===== config.mk =====
export PLATFORM = asap7
export DESIGN_NAME = program_loader
export DESIGN_NICKNAME = d
export VERILOG_FILES = /design/src/rtl/program_loader.sv
export SDC_FILE = /design/constraint.sdc
export NUM_CORES = 1
export LEC_CHECK = 0
export BUFFER_PORTS_ARGS = -buffer_cell BUFx4_ASAP7_75t_R
export CAP_MARGIN = 20
export CORE_UTILIZATION = 68
export CORNER = TC
export DETAILED_ROUTE_END_ITERATION = 10
export PLACE_DENSITY = 0.95
export SLEW_MARGIN = 30
export SYNTH_ARGS = -nofsm -noshare
export SYNTH_HDL_FRONTEND = slang
export SYNTH_SLANG_ARGS = --single-unit

===== constraint.sdc =====
# times in ps, capacitances in fF
create_clock -name clock -period 950 [get_ports clock]
set_input_delay 190 -clock clock [delete_from_list [all_inputs] [get_ports clock]]
set_output_delay 190 -clock clock [all_outputs]
set_load 1 [all_outputs]

===== src/rtl/program_loader.sv =====
// program_loader
//   Receives a byte-serial program (high byte of each word first), packs it
//   into a MEM_DEPTH x DATA_WIDTH word memory, then releases the core to run.
//   The core shares the same memory through a combinational read port and a
//   write port that is only honoured once the program is loaded.
//
// Ports
//   clock, reset          sole clock, synchronous active-high reset
//   load_valid/ready      byte handshake; a byte moves when both are high
//   load_byte, load_last  program byte and end-of-program marker
//   core_addr             core address (read always, write in RUN/DONE)
//   core_write(_data)     core write strobe and data
//   core_read_data        mem[core_addr], zero-cycle latency
//   core_halted           core has executed HALT
//   start_execution       registered, high exactly while running
//   words_loaded          words written by the loader (0..MEM_DEPTH)
//   done, load_error      terminal status flags
//
// state     | meaning
// ----------+----------------------------------------------------------
// LOAD_HI   | waiting for the high byte of the next word
// LOAD_LO   | high byte latched, waiting for the low byte
// RUN       | program loaded, core executing
// DONE      | core halted; held until reset
// ERROR     | odd byte count or overflow; held until reset
module program_loader #(
   parameter int DATA_WIDTH = 16,
   parameter int ADDR_WIDTH = 5,
   parameter int MEM_DEPTH  = 32
) (
   input  logic                  clock,
   input  logic                  reset,
   input  logic                  load_valid,
   output logic                  load_ready,
   input  logic [7:0]            load_byte,
   input  logic                  load_last,
   input  logic [ADDR_WIDTH-1:0] core_addr,
   input  logic                  core_write,
   input  logic [DATA_WIDTH-1:0] core_write_data,
   output logic [DATA_WIDTH-1:0] core_read_data,
   input  logic                  core_halted,
   output logic                  start_execution,
   output logic [ADDR_WIDTH:0]   words_loaded,
   output logic                  done,
   output logic                  load_error
);

   typedef enum logic [2:0] {
      S_LOAD_HI = 3'd0,
      S_LOAD_LO = 3'd1,
      S_RUN     = 3'd2,
      S_DONE    = 3'd3,
      S_ERROR   = 3'd4
   } state_t;

   localparam logic [ADDR_WIDTH:0] DEPTH_W = (ADDR_WIDTH+1)'(MEM_DEPTH);
   localparam logic [ADDR_WIDTH:0] ONE_W   = (ADDR_WIDTH+1)'(1);

   state_t                 state_q, state_d;
   logic [ADDR_WIDTH:0]    wr_ptr_q, wr_ptr_d;
   logic [7:0]             hi_q, hi_d;
   logic                   start_q, start_d;
   logic [DATA_WIDTH-1:0]  mem_q [MEM_DEPTH];

   logic                   mem_we;
   logic [ADDR_WIDTH-1:0]  mem_waddr;
   logic [DATA_WIDTH-1:0]  mem_wdata;
   logic                   accept;

   assign accept = load_valid & load_ready;

   // state register
   always_ff @(posedge clock) begin
      if (reset) begin
         state_q  <= S_LOAD_HI;
         wr_ptr_q <= '0;
         hi_q     <= '0;
         start_q  <= 1'b0;
      end else begin
         state_q  <= state_d;
         wr_ptr_q <= wr_ptr_d;
         hi_q     <= hi_d;
         start_q  <= start_d;
      end
   end

   always_ff @(posedge clock) begin
      if (reset) begin
         for (int i = 0; i < MEM_DEPTH; i++) begin
            mem_q[i] <= '0;
         end
      end else if (mem_we) begin
         mem_q[mem_waddr] <= mem_wdata;
      end
   end

   // next-state and memory write selection
   always_comb begin
      state_d   = state_q;
      wr_ptr_d  = wr_ptr_q;
      hi_d      = hi_q;
      mem_we    = 1'b0;
      mem_waddr = wr_ptr_q[ADDR_WIDTH-1:0];
      mem_wdata = DATA_WIDTH'({hi_q, load_byte});
      case (state_q)
         S_LOAD_HI: begin
            if (accept) begin
               // a word can never start on the final byte, and a full
               // memory cannot take another word
               if ((wr_ptr_q == DEPTH_W) || load_last) begin
                  state_d = S_ERROR;
               end else begin
                  hi_d    = load_byte;
                  state_d = S_LOAD_LO;
               end
            end
         end
         S_LOAD_LO: begin
            if (accept) begin
               mem_we   = 1'b1;
               wr_ptr_d = wr_ptr_q + ONE_W;
               state_d  = load_last ? S_RUN : S_LOAD_HI;
            end
         end
         S_RUN: begin
            mem_we    = core_write;
            mem_waddr = core_addr;
            mem_wdata = core_write_data;
            if (core_halted) begin
               state_d = S_DONE;
            end
         end
         S_DONE: begin
            mem_we    = core_write;
            mem_waddr = core_addr;
            mem_wdata = core_write_data;
         end
         S_ERROR: begin
            state_d = S_ERROR;
         end
         default: begin
            state_d = S_ERROR;
         end
      endcase
      start_d = (state_d == S_RUN);
   end

   // outputs
   always_comb begin
      load_ready = (state_q == S_LOAD_HI) || (state_q == S_LOAD_LO);
      done       = (state_q == S_DONE);
      load_error = (state_q == S_ERROR);
   end

   assign start_execution = start_q;
   assign words_loaded    = wr_ptr_q;
   assign core_read_data  = mem_q[core_addr];

endmodule


==> results of run 1 <==
==> logic make-up (layout without fill, tap and decap cells) <==
logic type,after synthesis,after routing,share of synthesized area
xor+xnor,3,3,0.00109
flops,530,530,0.349
buf+inv,702,467,0.106
compound gates,923,923,0.235
simple gates,1423,1423,0.310
==> through the flow <==
step                      setup slack [ps]   util  hold slack [ps]  cell area (um^2)  cells
after floorplan                        345      -             71.3               443   3581
after global placement                 183  0.662             72.8               428   3516
after detailed placement               181  0.663             72.6               429   3518
after CTS                              178  0.682             73.4               441   3570
after global routing                   143  0.688             74.8               445   3582
final                                  148  0.688             73.4               445   3582
==> worst max-delay path, delay by kind of cell <==
family	cells	cell delay, ps
AO/OA/AOI/OAI	2	76
buffers and inverters	4	217
AND/OR/NAND/NOR	2	59
==> final timing paths <==
check                     from            endpoint  slack (ps)  depth (start not counted)
setup / recovery  core_addr[1]  core_read_data[10]         148                          8
setup reg to reg    state_q[1]        mem_q[18][4]         407                          6
hold reg to reg   mem_q[11][3]        mem_q[11][3]          73                          2
hold / removal    mem_q[11][3]        mem_q[11][3]          73                          2
==> area by class of cell <==
class	instances	area, um^2
Clock buffer	44	11.4
Clock inverter	8	0.919
Fill cell	2856	202
Inverter	282	12.5
Multi-Input combinational cell	2349	242
Sequential cell	530	155
Tap cell	236	6.88
Timing Repair Buffer	133	17.3
==> cell usage after synthesis, drive strengths merged, types with 21 or more instances <==
cell / count / area, um^2
AND3: 24 / 2.11
OA211: 268 / 31.3
OR4: 115 / 11.7
NAND3: 21 / 5.99
BUF: 420 / 34.3
INV: 282 / 12.4
OA21: 86 / 8.78
AO21: 456 / 42.4
NAND2: 272 / 23.9
OA31: 64 / 14.0
NOR2: 517 / 45.2
DFFHQN: 530 / 155
AND4: 373 / 38.1
OR3: 76 / 6.66
==> registers in the layout, summed over array words and instances (netlist names) <==
signal	count
words_loaded	6
mem_q	512
start_execution	1
state_q	3
hi_q	8
==> layer usage <==
metal / up-vias / part of all wire / GRT usage
M7: - / 0 / 0
M6: 0 / 0.00073 / 0
M5: 6 / 0.033 / 0.0319
M4: 349 / 0.19 / 0.0455
M3: 3853 / 0.48 / 0.327
M2: 17700 / 0.30 / 0.393
M1: 12000 / - / -
==> power by group through the flow <==
stage | sequential [mW] | clock (mW) | combinational [mW]
floorplan | 0.688 | 0 | 0.120
global route | 0.662 | 0.506 | 0.151
finish | 0.663 | 0.494 | 0.149
CTS | 0.665 | 0.487 | 0.140
detailed placement | 0.688 | 0 | 0.140
global placement | 0.688 | 0 | 0.139
==> impl_results.md, run 1 <==
* CP max FO at 70
* Slowest CP cell: INVx4
* Placement Rows at 94
* Post-CTS sizing at 0
* Post-CTS Setup Bufs at 0
* Final hold violation count at 0
* Post-synth ARST share at 0
* Worst setup SP type: input port
* Syn nets at 3,616
* Setup TNS at 0 ps
* Net Sw Frac at 0.262
* RSZ-0062 raised after global routing: no
* Clk slew on worst S/H paths at 17 ps
* Logic pwr share at 0.114
* Clock sink count at 530
* Hpwl dp at between 6 and 7 mm
* Commonest cells after routing, fill and taps aside: DFFHQNx1, NOR2x1, AND4x1
* Commonest non-fill, non-tap cell in the layout: DFFHQNx1
* Fin crit period at 802 ps
* Synth Instances at roughly 3,600
* Pleak at about 420 nW
* Share of layout cells above drive strength 1 at 0.253
* Wire length of the first global-routing pass at 16.1 mm
* Slowest Stage Delay on Critical Path at 98 ps
* Fmax at between 1000 and 1500 MHz
* WS Path Type: input port to primary output
* Clock power share at 0.378
* Die Span X at 27.5 um
* Sequential Power Share at 0.508
* Number of synthesized register bits at 530
* Final slew viol count at 0
* CP required at 760 ps
* Switching Power at around 0.34 mW
* Skew-Pair Late Insertion Delay at around 110 ps
* CTS H-Tree Depth at 1
* M2 WL at ~3.2 mm
* Clock root buffer: BUFx8
* Global route overflow at 0
* Largest net degree at the start of global routing at 150
* Clk_skew at 13.7 ps
* Final Cycle Share at 0.844
* Cell Area, Synth at 443 um^2
* Via count at 33,900
* YS warnings at 1
* Critical path endpoint category: primary output
* Final setup fails at 0
* Overall power at 1.31 mW
* Initial drt markers at 1,277
* Sequential area share after synthesis at 0.349
* Total die area at 757 um^2
* Maxcap violations at 0
* Drt pass-1 iters at 7
* Actual slew at the worst max-slew pin at between 200 and 300 ps
* Syn_area_per_cell at 0.124 um^2
* Final ANT Viol Nets at 0
* GPL Wtd Cong at between 0.6 and 0.7
* Power per cell area at 2940 mW/mm^2
* Final WL at 10.9 mm
* HP Class: register to register
* Status: complete, no violations
* Worst vdd ir at between 1500 and 2000 uV
* N_diodes at 0
* CTS Buffer Depth at 3
* Die Y at about 28 um
* GRT Total Usage at 0.163
* WL M3 at 5.26 mm
* WL/cell at 3.04 um
* Yosys cell types at 44
* Routed length on M4 at 2.04 mm
* Initial cell density of the core at 0.685
* Hold-fix buffers, CTS at 0
* Vias/cell at 9.46
* # IOs at 61
* Core region area at 647 um^2
* Number of global-route vias before repair at 28,800
* Worst path arrival time at between 600 and 700 ps
* Total CTS buffers at 28
* Internal at between 0.9 and 1 mW
* CTS tree: built
* CP cell instances: BUFx10, INVx4, BUFx6f, NAND2x1, OA211x2, OR4x1, AO221x1, BUFx4
* P&R area growth vs syn at 0.494%
* Nets at 3,359
* Headroom to the max-slew limit at 0.157
* IO Port Bufs at 60
* Top_reg_cell synth: DFFHQNx1
* Residual DRC count at 0
No activity file was read; power rests on OpenSTA's default activity.
==> run 2: changes to the inputs <==
- CORE_UTILIZATION: 68 -> 63
- PLACE_DENSITY: 0.95 -> 0.9
- clock period: 950 -> 750 ps (I/O delays scaled with it)
==> impl_results.md, run 2 (synthesis gave the netlist of run 1 again) <==
* Slowest CP cell: INVx4
* Hold path endpoint: mem_q[29][4]
* Largest Register: mem_q
* Clk slew on worst S/H paths at 19 ps (about the same)
* Vias/cell at 9.25 (-2.2%)
* Post-route cell area at 448 um^2 (+0.60%)
* Worst vdd ir at 2470 uV (+40%)
* Clock power share at 0.385 (+0.007)
* Nets at 3,392 (+0.98%)
* Fill count at 3,342 (+17%)
* CP cell instances: BUFx10, INVx4, BUFx10, NAND2x1, OA211x2, OR4x1, AO221x1, BUFx4
* Via count at 33,500 (-1.1%)
* Commonest cells after routing, fill and taps aside: DFFHQNx1, NOR2x1, AND4x1
* WL/cell at 3.01 um (-0.99%)
* Final hold violation count at 0 (unchanged)
* Initial drt markers at 1,202 (-5.9%)
* N_diodes at 0 (unchanged)
* Internal at 1.25 mW (+29%)
* Commonest non-fill, non-tap cell in the layout: DFFHQNx1
* Buffers plus inverters on the worst setup path at 4 (unchanged)
* GRT Total Usage at 0.152 (-0.0114)
* # IOs at 61 (unchanged)
* CTS tree: built
* Total CTS buffers at 28 (unchanged)
* Max FFs per register at 512 (unchanged)
* R2R depth at 6 (unchanged)
* Die Span X at 28.5 um (+3.6%)
* Headroom to the max-slew limit at 0.259 (+0.102)
* Residual DRC count at 0 (unchanged)
* WS Path Type: input port to primary output
* Post-route insts no fill at 3,622 (+1.1%)
* Fmax at 1430 MHz
* Net Sw Frac at 0.258 (-0.00404)
* Hpwl dp at 6.73 mm (+6.8%)
* P&R area growth vs syn at 1.10%
* CTS Buffer Depth at 3 (unchanged)
* Reg area at 155 um^2 (unchanged)
* Global route overflow at 0 (unchanged)
* Core region area at 693 um^2 (+7.1%)
* Actual slew at the worst max-slew pin at 237 ps (-32.7 ps)
* Total die area at 813 um^2 (+7.4%)
* Fin crit period at 697 ps
* Clock root buffer: BUFx8
* Placement Rows at 97 (+3.2%)
* Post-CTS sizing at 0 (unchanged)
* Worst reg-to-reg setup slack at 203 ps (-204 ps)
* Multi-input gate area at 242 um^2 (unchanged)
* Share of layout cells above drive strength 1 at 0.260 (+0.00729)
* Delay-heaviest family, CP: buffers and inverters
* Final slew viol count at 0 (unchanged)
* WHS Path Cells at 2 (unchanged)
* Slowest Stage Delay on Critical Path at 87 ps (-11 ps)
* Most used cell, CP: BUFx10
* Pleak at 428 nW (+0.78%)
* Worst slack, placed at 87.3 ps (-93.9 ps)
* Final setup fails at 0 (unchanged)
* Overall power at 1.68 mW (+29%)
* Skew-Pair Late Insertion Delay at 105 ps (about the same)
* Hold-fix buffers, CTS at 0 (unchanged)
* Sequential Power Share at 0.500 (-0.008)
* Clk_skew at 12.3 ps (-1.37 ps)
* Setup TNS at 0 ps (unchanged)
* CP required at 600 ps (-160 ps)
* Post-Place Cell Area at 432 um^2 (+0.90%)
* Clock sink count at 530 (unchanged)
* Final Cycle Share at 0.929
* Final ANT Viol Nets at 0 (unchanged)
* GPL Wtd Cong at 0.644 (+6.3%)
* Reg-to-Reg Start: state_q[1]
* Wire length of the first global-routing pass at 16.1 mm (+0.26%)
* Post-CTS Setup Bufs at 0 (unchanged)
* Switching Power at 0.434 mW (+27%)
* IO Port Bufs at 60 (unchanged)
* Worst path arrival time at 547 ps (-65 ps)
* HP Start: mem_q[29][4]
* Largest net degree at the start of global routing at 102 (-32%)
* R2R Path End: mem_q[15][8]
* Critical path endpoint category: primary output
* Logic pwr share at 0.114 (about the same)
* Maxcap violations at 0 (unchanged)
* Number of global-route vias before repair at 28,800 (-0.20%)
* Worst Setup SP: core_addr[1]
* Status: complete, no violations
* Final WS setup at 52.9 ps (-95.4 ps)
* Final WL at 10.9 mm (+0.12%)
* Drt pass-1 iters at 4 (-3)
* HP Class: register to register
* CP max FO at 55 (-21%)
* Worst setup SP type: input port
* Placed cells at 3,561 (+1.2%)
* Power per cell area at 3750 mW/mm^2 (+28%)
* Initial cell density of the core at 0.639 (-0.0455)
* RSZ-0062 raised after global routing: no
* Die Y at 28.5 um (+3.6%)
* CTS H-Tree Depth at 1 (unchanged)
## run 2: stage by stage
| stage | hold WS (ps) | utilization |
|---|---|---|
| after CTS | 73.3 | 0.642 |
| after global routing | 73.8 | 0.646 |
| after global placement | 72.7 | 0.623 |
| after floorplan | 71.3 | - |
| final | 72.8 | 0.646 |
| after detailed placement | 72.6 | 0.624 |
## run 2: tightest hold or removal path, cell delays in order, from the launching register on
cell	delay [ps]
DFFHQNx1	54
NOR2x1	13
AO21x1	20
## run 2: worst max-delay path by stage
stage	end	slack, ps	depth (start not counted)
after CTS	core_read_data[3]	87	6
final	core_read_data[0]	53	8
after detailed placement	core_read_data[3]	87	6
after global routing	core_read_data[0]	66	8
after global placement	core_read_data[3]	87	6
after floorplan	core_read_data[10]	225	8
## run 2: area by class of cell
class | instances | area share
repair buffers | 166 | 0.0431
flip-flops and latches | 530 | 0.345
clock buffers | 47 | 0.0275
well taps | 243 | 0.0158
inverters | 282 | 0.0279
clock inverters | 5 | 0.000879
multi-input cells | 2349 | 0.540
## run 2: routing by layer
| layer | share of wire | vias up | global-route usage | wire, um |
|---|---|---|---|---|
| M5 | 0.027 | 12 | 0.0262 | 298 |
| M3 | 0.49 | 3323 | 0.311 | 5370 |
| M4 | 0.16 | 248 | 0.0359 | 1760 |
| M1 | - | 12100 | - | - |
| M7 | 0.0011 | - | 0.00156 | 12 |
| M6 | 0.00027 | 2 | 0.0000752 | 3 |
| M2 | 0.32 | 17900 | 0.366 | 3470 |
## run 2: power groups by stage
stage | Clock, mW | Sequential (mW) | Combinational, mW
floorplan | 0 | 0.871 | 0.151
global placement | 0 | 0.872 | 0.182
detailed placement | 0 | 0.872 | 0.183
CTS | 0.641 | 0.843 | 0.183
global route | 0.664 | 0.839 | 0.195
finish | 0.647 | 0.840 | 0.192
==> run 3: changes to the inputs <==
- CORE_UTILIZATION: 63 -> 65
- CTS_BUF_LIST: not set -> BUFx8_ASAP7_75t_R
- PLACE_DENSITY: 0.9 -> 0.92
==> impl_results.md, run 3 (synthesis gave the netlist of run 1 again) <==
* Worst path depth at 6 (-2)
* Hold-fix buffers, CTS at 0 (unchanged)
* GR Util M2 at 0.373 (+0.00707)
* CTS H-Tree Depth at 2 (+1)
* Core region area at 675 um^2 (-2.6%)
* Largest Register: mem_q
* Die Span X at 28.1 um (-1.4%)
* Total CTS buffers at 60 (+110%)
* Worst path arrival time at 545 ps (-2 ps)
* R2R depth at 6 (unchanged)
* Commonest cells after routing, fill and taps aside: DFFHQNx1, NOR2x1, AND4x1
* CP cell instances: BUFx10, BUFx10, OA211x2, OR4x1, AO221x1, BUFx4
* WS Path Type: input port to primary output
* Status: finished, violations left
* Number of global-route vias before repair at 29,400 (+2.1%)
* Maxcap violations at 0 (unchanged)
* Final ANT Viol Nets at 0 (unchanged)
* Gr busiest metal: M2
* Buffers plus inverters on the worst setup path at 3 (-1)
* Post-CTS Setup Bufs at 0 (unchanged)
* CP max FO at 138 (+150%)
* Clk slew on worst S/H paths at 15 ps (-4 ps)
* Max FFs per register at 512 (unchanged)
* Wire length of the first global-routing pass at 16.3 mm (+0.86%)
* GRT Total Usage at 0.159 (+0.00728)
* Most used cell, CP: BUFx10
* Fin crit period at 695 ps (-2.24 ps)
* Overall power at 1.68 mW (+0.14%)
* Hpwl dp at 6.63 mm (-1.4%)
* Drt pass-1 iters at 6 (+2)
* Share of layout cells above drive strength 1 at 0.262 (+0.00165)
* Via count at 34,000 (+1.4%)
* Commonest non-fill, non-tap cell in the layout: DFFHQNx1
* Slowest Stage Delay on Critical Path at 91 ps (+4 ps)
* Headroom to the max-slew limit at -0.0541 (-0.313)
* Setup TNS at 0 ps (unchanged)
* Placement Rows at 96 (-1.0%)
* Global route overflow at 0 (unchanged)
* # IOs at 61 (unchanged)
* Actual slew at the worst max-slew pin at 337 ps (+100 ps)
* Clock root buffer: BUFx8
* Final hold slack at 73.7 ps (+0.943 ps)
* WHS Path Cells at 2 (unchanged)
* Post-CTS sizing at 0 (unchanged)
* WL/cell at 3.00 um (-0.51%)
* Pleak at 427 nW (-0.32%)
* Slowest CP cell: OA211x2
* Largest net degree at the start of global routing at 139 (+36%)
* GPL Wtd Cong at 0.621 (-3.6%)
* Clk_skew at 9.13 ps (-3.16 ps)
* Initial drt markers at 1,164 (-3.2%)
* Critical path endpoint category: primary output
* WL M3 at 5.29 mm (-1.5%)
* M2 WL at 3.37 mm (-2.8%)
* HP Class: register to register
* Failing checks: max-slew violations
* Power per cell area at 3750 mW/mm^2 (about the same)
* Initial cell density of the core at 0.656 (+0.0174)
* M4 GRT Util at 0.0443 (+0.00844)
* Vias/cell at 9.29 (+0.50%)
* Final setup fails at 0 (unchanged)
* Residual DRC count at 0 (unchanged)
* IO Port Bufs at 60 (unchanged)
* Final Cycle Share at 0.926 (-0.00299)
* RSZ-0062 raised after global routing: no
* P&R area growth vs syn at 1.29%
* CTS tree: built
* Nets at 3,410 (+0.53%)
* M3 GRT Util at 0.321 (+0.0103)
* Total die area at 790 um^2 (-2.9%)
* Final hold violation count at 0 (unchanged)
* N_diodes at 0 (unchanged)
* Delay-heaviest family, CP: compound AO/OA/AOI/OAI gates
* Clock sink count at 530 (unchanged)
* Die Y at 28.1 um (-1.4%)
* CTS Buffer Depth at 3 (unchanged)
* CP required at 600 ps (about the same)
* Fmax at 1440 MHz (+0.32%)
* Skew-Pair Late Insertion Delay at 95 ps (-10 ps)
* Worst setup SP type: input port
* Worst vdd ir at 1730 uV (-30%)
* Final WL at 11.0 mm (+0.42%)
* Routed length on M4 at 1.89 mm (+7.1%)
* Final slew viol count at 25 (+25)
run 3: cell count changes in the layout (fill, tap and decap cells not counted), sizes merged:
| cell | delta |
|---|---|
| BUF | +15 |
| INV | +21 |
run 3: area by class of cell:
class / count / area (um^2)
Clock buffer: 76 / 13.3
Fill cell: 3120 / 226
Tap cell: 241 / 7.03
Clock inverter: 26 / 1.28
Multi-Input combinational cell: 2349 / 242
Timing Repair Buffer: 152 / 18.3
Inverter: 282 / 12.5
Sequential cell: 530 / 155
run 3: report_power, final:
part           leakage [nW]  internal (mW)  total (mW)  switching, mW
combinational           292         0.0609       0.187          0.126
clock                  19.1          0.348       0.650          0.301
sequential              116          0.842       0.845        0.00240
total                   427           1.25        1.68          0.430
run 3: per-layer routing:
layer	part of all wire	vias to the layer above
M5	0.034	14
M6	0.00082	8
M7	0.0026	-
M1	-	12100
M2	0.31	17900
M4	0.17	331
M3	0.48	3632
run 3: final timing paths:
path	endpoint	slack, ps	start
max	core_read_data[8]	55	core_addr[1]
min	mem_q[21][11]	74	mem_q[21][11]
max reg2reg	mem_q[29][0]	214	state_q[1]
min reg2reg	mem_q[21][11]	74	mem_q[21][11]
run 3: stage by stage:
step / area (um^2) / cells / utilization / setup WS (ps)
finish: 449 / 3656 / 0.665 / 55.1
detailed placement: 431 / 3546 / 0.639 / 120
global placement: 431 / 3544 / 0.639 / 122
global route: 449 / 3656 / 0.665 / 75.2
floorplan: 443 / 3581 / - / 225
CTS: 446 / 3648 / 0.661 / 120
run 3: worst register-to-register path, stage by stage, from the launching register on:
cell and delay [ps]:
DFFHQNx1 121, INVx5 58, NAND2x1 97, AO21x1 115, BUFx3 74, AND4x1 42
AO21x1 17
